===== src/rtl/detseq_ctrl.sv =====
// -----------------------------------------------------------------------------
// detseq_ctrl
// Sequencing controller for a single-bit Mealy sequence detector. An accepted
// start captures a parallel word and pulses the detector reset for one cycle.
// The word is then streamed MSB-first into the detector, one bit per clock.
// The controller counts detector hits, with saturation, and records the bit
// index of the first hit. A one-cycle done pulse closes the run.
//
// Parameters
//   W   bits streamed per run (>= 2)
//   CW  hit-counter width
//   PW  first-hit index width, 2**PW > W so that W itself means "no hit"
//
// Ports
//   clk        system clock, rising edge
//   rst        asynchronous active-high reset
//   start      run request, only looked at in IDLE
//   din        word captured on an accepted start
//   det_op     detector output (combinational in det_ip)
//   det_rst    detector reset: rst OR one-cycle clear pulse
//   det_ip     detector serial input, 0 outside SHIFT
//   busy       high during CLR and SHIFT
//   done       one-cycle pulse in DONE
//   hits       saturating hit count of the last run
//   first_pos  index (0 = MSB) of the first hit in the last run, W if none
// -----------------------------------------------------------------------------
module detseq_ctrl #(
    parameter int W  = 16,
    parameter int CW = 5,
    parameter int PW = 5
) (
    input  logic          clk,
    input  logic          rst,
    input  logic          start,
    input  logic [W-1:0]  din,
    input  logic          det_op,
    output logic          det_rst,
    output logic          det_ip,
    output logic          busy,
    output logic          done,
    output logic [CW-1:0] hits,
    output logic [PW-1:0] first_pos
);

    localparam logic [1:0] S_IDLE  = 2'd0;
    localparam logic [1:0] S_CLR   = 2'd1;
    localparam logic [1:0] S_SHIFT = 2'd2;
    localparam logic [1:0] S_DONE  = 2'd3;

    localparam logic [PW-1:0] NO_HIT = PW'(W);
    localparam logic [PW-1:0] LAST_K = PW'(W - 1);
    localparam logic [CW-1:0] HITS_MAX = {CW{1'b1}};

    logic [1:0]    state_q, state_d;
    logic [W-1:0]  sreg_q, sreg_d;
    logic [PW-1:0] k_q, k_d;
    logic [CW-1:0] hits_q, hits_d;
    logic [PW-1:0] first_q, first_d;
    logic          busy_q, busy_d;
    logic          done_q, done_d;

    always_comb begin
        state_d = state_q;
        sreg_d  = sreg_q;
        k_d     = k_q;
        hits_d  = hits_q;
        first_d = first_q;
        case (state_q)
            S_IDLE: begin
                if (start) begin
                    state_d = S_CLR;
                    sreg_d  = din;
                    k_d     = '0;
                    hits_d  = '0;
                    first_d = NO_HIT;
                end
            end
            S_CLR: begin
                state_d = S_SHIFT;
            end
            S_SHIFT: begin
                // The streamed bit always sits at the MSB of the shift register.
                sreg_d = {sreg_q[W-2:0], 1'b0};
                k_d    = k_q + 1'b1;
                if (det_op) begin
                    if (hits_q != HITS_MAX) begin
                        hits_d = hits_q + 1'b1;
                    end
                    if (first_q == NO_HIT) begin
                        first_d = k_q;
                    end
                end
                if (k_q == LAST_K) begin
                    state_d = S_DONE;
                end
            end
            S_DONE: begin
                state_d = S_IDLE;
            end
            default: begin
                state_d = S_IDLE;
            end
        endcase
    end

    // busy/done are registered from the next state so they line up with state_q.
    always_comb begin
        busy_d = (state_d == S_CLR) || (state_d == S_SHIFT);
        done_d = (state_d == S_DONE);
    end

    always_ff @(posedge clk or posedge rst) begin
        if (rst) begin
            state_q <= S_IDLE;
            sreg_q  <= '0;
            k_q     <= '0;
            hits_q  <= '0;
            first_q <= NO_HIT;
            busy_q  <= 1'b0;
            done_q  <= 1'b0;
        end else begin
            state_q <= state_d;
            sreg_q  <= sreg_d;
            k_q     <= k_d;
            hits_q  <= hits_d;
            first_q <= first_d;
            busy_q  <= busy_d;
            done_q  <= done_d;
        end
    end

    // The detector reset follows rst asynchronously, so it is not registered.
    assign det_rst   = rst | (state_q == S_CLR);
    assign det_ip    = (state_q == S_SHIFT) & sreg_q[W-1];
    assign busy      = busy_q;
    assign done      = done_q;
    assign hits      = hits_q;
    assign first_pos = first_q;

endmodule

===== config.mk =====
export PLATFORM = asap7
export DESIGN_NAME = detseq_ctrl
export DESIGN_NICKNAME = d
export VERILOG_FILES = /design/src/rtl/detseq_ctrl.sv
export SDC_FILE = /design/constraint.sdc
export NUM_CORES = 1
export LEC_CHECK = 0
export BUFFER_PORTS_ARGS = -buffer_cell BUFx2_ASAP7_75t_R
export CORE_MARGIN = 1
export CORE_UTILIZATION = 30
export CORNER = BC
export CTS_CLUSTER_DIAMETER = 5
export DETAILED_ROUTE_END_ITERATION = 8
export GPL_ROUTABILITY_DRIVEN = 0
export SYNTH_ARGS = -nofsm -noshare
export SYNTH_HDL_FRONTEND = slang
export SYNTH_SLANG_ARGS = --single-unit

===== constraint.sdc =====
# times in ps, capacitances in fF
create_clock -name clk -period 420 [get_ports clk]
set_input_delay 21 -clock clk [delete_from_list [all_inputs] [get_ports clk]]
set_output_delay 21 -clock clk [all_outputs]
set_load 3 [all_outputs]

==> metrics.cfg <==
[run_status]
run_status = completed

[cells_and_area]
final_nets = 268
mostFrequentLayoutCells = 39 x BUFx2_ASAP7_75t_R, 35 x DFFASRHQNx1_ASAP7_75t_R, 35 x TIEHIx1_ASAP7_75t_R, 33 x INVx1_ASAP7_75t_R, 19 x OA211x2_ASAP7_75t_R
design_area_sq_um = 32.6
num_antenna_cells = 0
multi_input_area_sq_um = 11.0
n_fill_cell = 463
final-instance-count-excl-fill = 316
sequential_cell_area_sq_um = 13.3
layout_commonest_cell = BUFx2_ASAP7_75t_R
synthToLayoutAreaGrowth_pct = 22.1
fraction_of_layout_cells_with_a_size_suffix_above_1_pct = 30.6

[power]
switching_share_pct = 40.9
p_leak_uw = 0.0139
max-vdd-ir-drop_uv = 3750
power.switching_uw = 270
cell_internal_pwr_uw = 390
seqPwrFrac_pct = 39.8
power.share.clock_pct = 12.8
cellPowerDensity_nw_per_um2 = 20200
comb_power_share_pct = 47.4

[timing]
fin_skew_ps = 3.74
setup_viol_count_final = 0
worst-slew-pin-transition_ps = 219
timing_max_transition_violations_final = 0
relative_slew_slack_pct = 31.5
rsz0062_at_grt = false
fin_crit_sh_pct = 66.3
final_min_period_ps = 279
layout_setup_ws_ps = 141
final_hold_viol_count = 0
achievable-frequency_mhz = 3590
setup_tns_ps = 0

[global_routing]
grtUsageTotal_pct = 4.91
grt_overflow = 0
grt_max_degree = 36
grt_first_pass_wirelength_um = 847
grt_pass1_vias = 1768

[clock_network]
cts_max_level = 2
cts_max_path_buffers = 2
cts.sinks = 35
clk-insertion-delay-late_ps = 38
root_buffer = BUFx2_ASAP7_75t_R
clk_pin_slew_worst_paths_ps = 25
cts_tree = done
tritoncts.num_buffers = 5
post_cts_resize_count = 0

[drt]
postRouteAntennaNets = 0
remaining_drc_errors = 0
drt_wl_total_um = 519
routedWlPerCell_um = 1.64
drt-initial-drc-count = 70
via_count = 1889
route.detailed.vias_per_inst = 5.98
drt_pre_antenna_iters = 3

[setup_path]
crit_path_start_kind = flip-flop
setup.worst_path.class = flip-flop to output pin
cp_max_fo = 21
worstPathRequired_ps = 399
worst-endpoint-arrival_ps = 258
worst_setup_path_end_kind = output pin

[die]
die_area_sq_um = 131
initial_utilization_pct = 31.0
chipWidth_um = 11.4
rows = 34
floorplan.core_area_sq_um = 86.3
boundaryPins = 34
die_h_um = 11.4

[synthesis]
post_synth.cell_area_avg_sq_um = 0.146
post_synth_cell_types = 30
syn_area_sq_um = 26.7
sequential_element_share_of_the_synthesized_area_pct = 49.7
primary_flip_flop_cell_chosen_by_synthesis_mapping = DFFASRHQNx1_ASAP7_75t_R
synthesis.yosys.warnings = 1
async_flop_share_pct = 100
postSynthRegisterBits = 35
syn_inst = 183

[place]
placed_cells = 308
hpwl_reported_at_the_end_of_detailed_placement_um = 370
buffer_ports.inserted = 33
place_worst_setup_slack_ps = 179
placedInstanceArea_sq_um = 31.8

[hold_path]
hold_path_class = input port to flip-flop

[job]
max-cap-violations = 0

cell type report:
type | instances | share of cell area (%)
sequential | 35 | 40.7
multi-input combinational | 102 | 33.7
timing repair buffer | 34 | 7.60
tap | 68 | 6.08
inverter | 35 | 4.87
tie | 35 | 4.70
clock buffer | 7 | 2.37
worst max-delay path, stage by stage, from the launching register on:
cell and delay [ps]:
DFFASRHQNx1_ASAP7_75t_R 92, INVx1_ASAP7_75t_R 40, NAND2x1_ASAP7_75t_R 49, NOR2x1_ASAP7_75t_R 15, BUFx2_ASAP7_75t_R 20
metrics by stage:
step,utilization [%],hold WS [ps],power (uW)
after floorplan,-,22.9,542
after global placement,36.8,37.1,577
after detailed placement,36.8,36.3,580
after CTS,37.8,3.95,663
after global routing,37.8,2.67,682
final,37.8,4.49,659
flip-flops by register name (all words and copies together), names as in the netlist:
signal     flops
busy           1
done           1
first_pos      5
hits           5
k_q            5
sreg_q        16
state_q        2
Yosys cell counts, types with 2 or more instances:
master                    n  area, sq um
AO21x1_ASAP7_75t_R        7        0.612
INVx1_ASAP7_75t_R        33         1.44
BUFx2_ASAP7_75t_R         7        0.510
OA211x2_ASAP7_75t_R      19         2.22
INVx3_ASAP7_75t_R         2        0.146
BUFx3_ASAP7_75t_R         2        0.175
OR3x1_ASAP7_75t_R        17         1.49
OAI22x1_ASAP7_75t_R       5        0.729
AOI21x1_ASAP7_75t_R      17         1.98
DFFASRHQNx1_ASAP7_75t_R  35         13.3
AND2x2_ASAP7_75t_R        2        0.175
AND3x1_ASAP7_75t_R        3        0.262
OR2x2_ASAP7_75t_R         2        0.175
NAND2x1_ASAP7_75t_R       6        0.525
OAI21x1_ASAP7_75t_R       3        0.350
AO32x1_ASAP7_75t_R        2        0.233
AND5x1_ASAP7_75t_R        2        0.233
OA21x2_ASAP7_75t_R        5        0.510
NOR2x1_ASAP7_75t_R        3        0.262
power by group through the flow:
stage          combinational [uW]  sequential, uW  clock (uW)
2_1_floorplan                 299             243           0
3_3_place_gp                  311             266           0
3_5_place_dp                  313             267           0
4_1_cts                       314             263        85.8
5_1_grt                       327             267        88.4
6_report                      312             263        84.1
timing repair:
item                                    in CTS  in global routing
endpoints found under the hold margin        1                  0
hold buffers                                 1                  0
endpoints found under the setup margin       0                  0
setup buffers                                0                  0
cell families after synthesis:
| logic type | count (synthesis) | synth area share [%] |
|---|---|---|
| other | 1 | 0.164 |
| AOI/OAI and AO/OA | 61 | 26.6 |
| DFF | 35 | 49.7 |
| and+or+nand+nor | 40 | 13.9 |
| buffers and inverters | 45 | 9.06 |
| xor gates and xnor gates | 1 | 0.600 |
path summary, 6_finish.rpt:
check	startpoint	to	slack, ps	cells past startpoint
worst max-delay path	state_q[1]	det_ip	141	4
worst min-delay path	din[0]	sreg_q[0]	4	3
worst max register to register	state_q[1]	k_q[4]	173	5
worst min register to register	sreg_q[13]	sreg_q[13]	39	1
max in group asynchronous	rst	first_pos[4]	308	2
min in group asynchronous	rst	sreg_q[6]	37	2
metal layers:
layer,routed length (um),track usage [%],part of all wire [%],up-vias
M7,0,0,0,-
M6,0,0,0,0
M5,25,2.43,4.8,0
M4,31,1.47,6.0,20
M3,245,9.18,47,95
M2,216,11.1,42,1054
M1,-,-,-,720
Power figures use the tool's default switching activity.
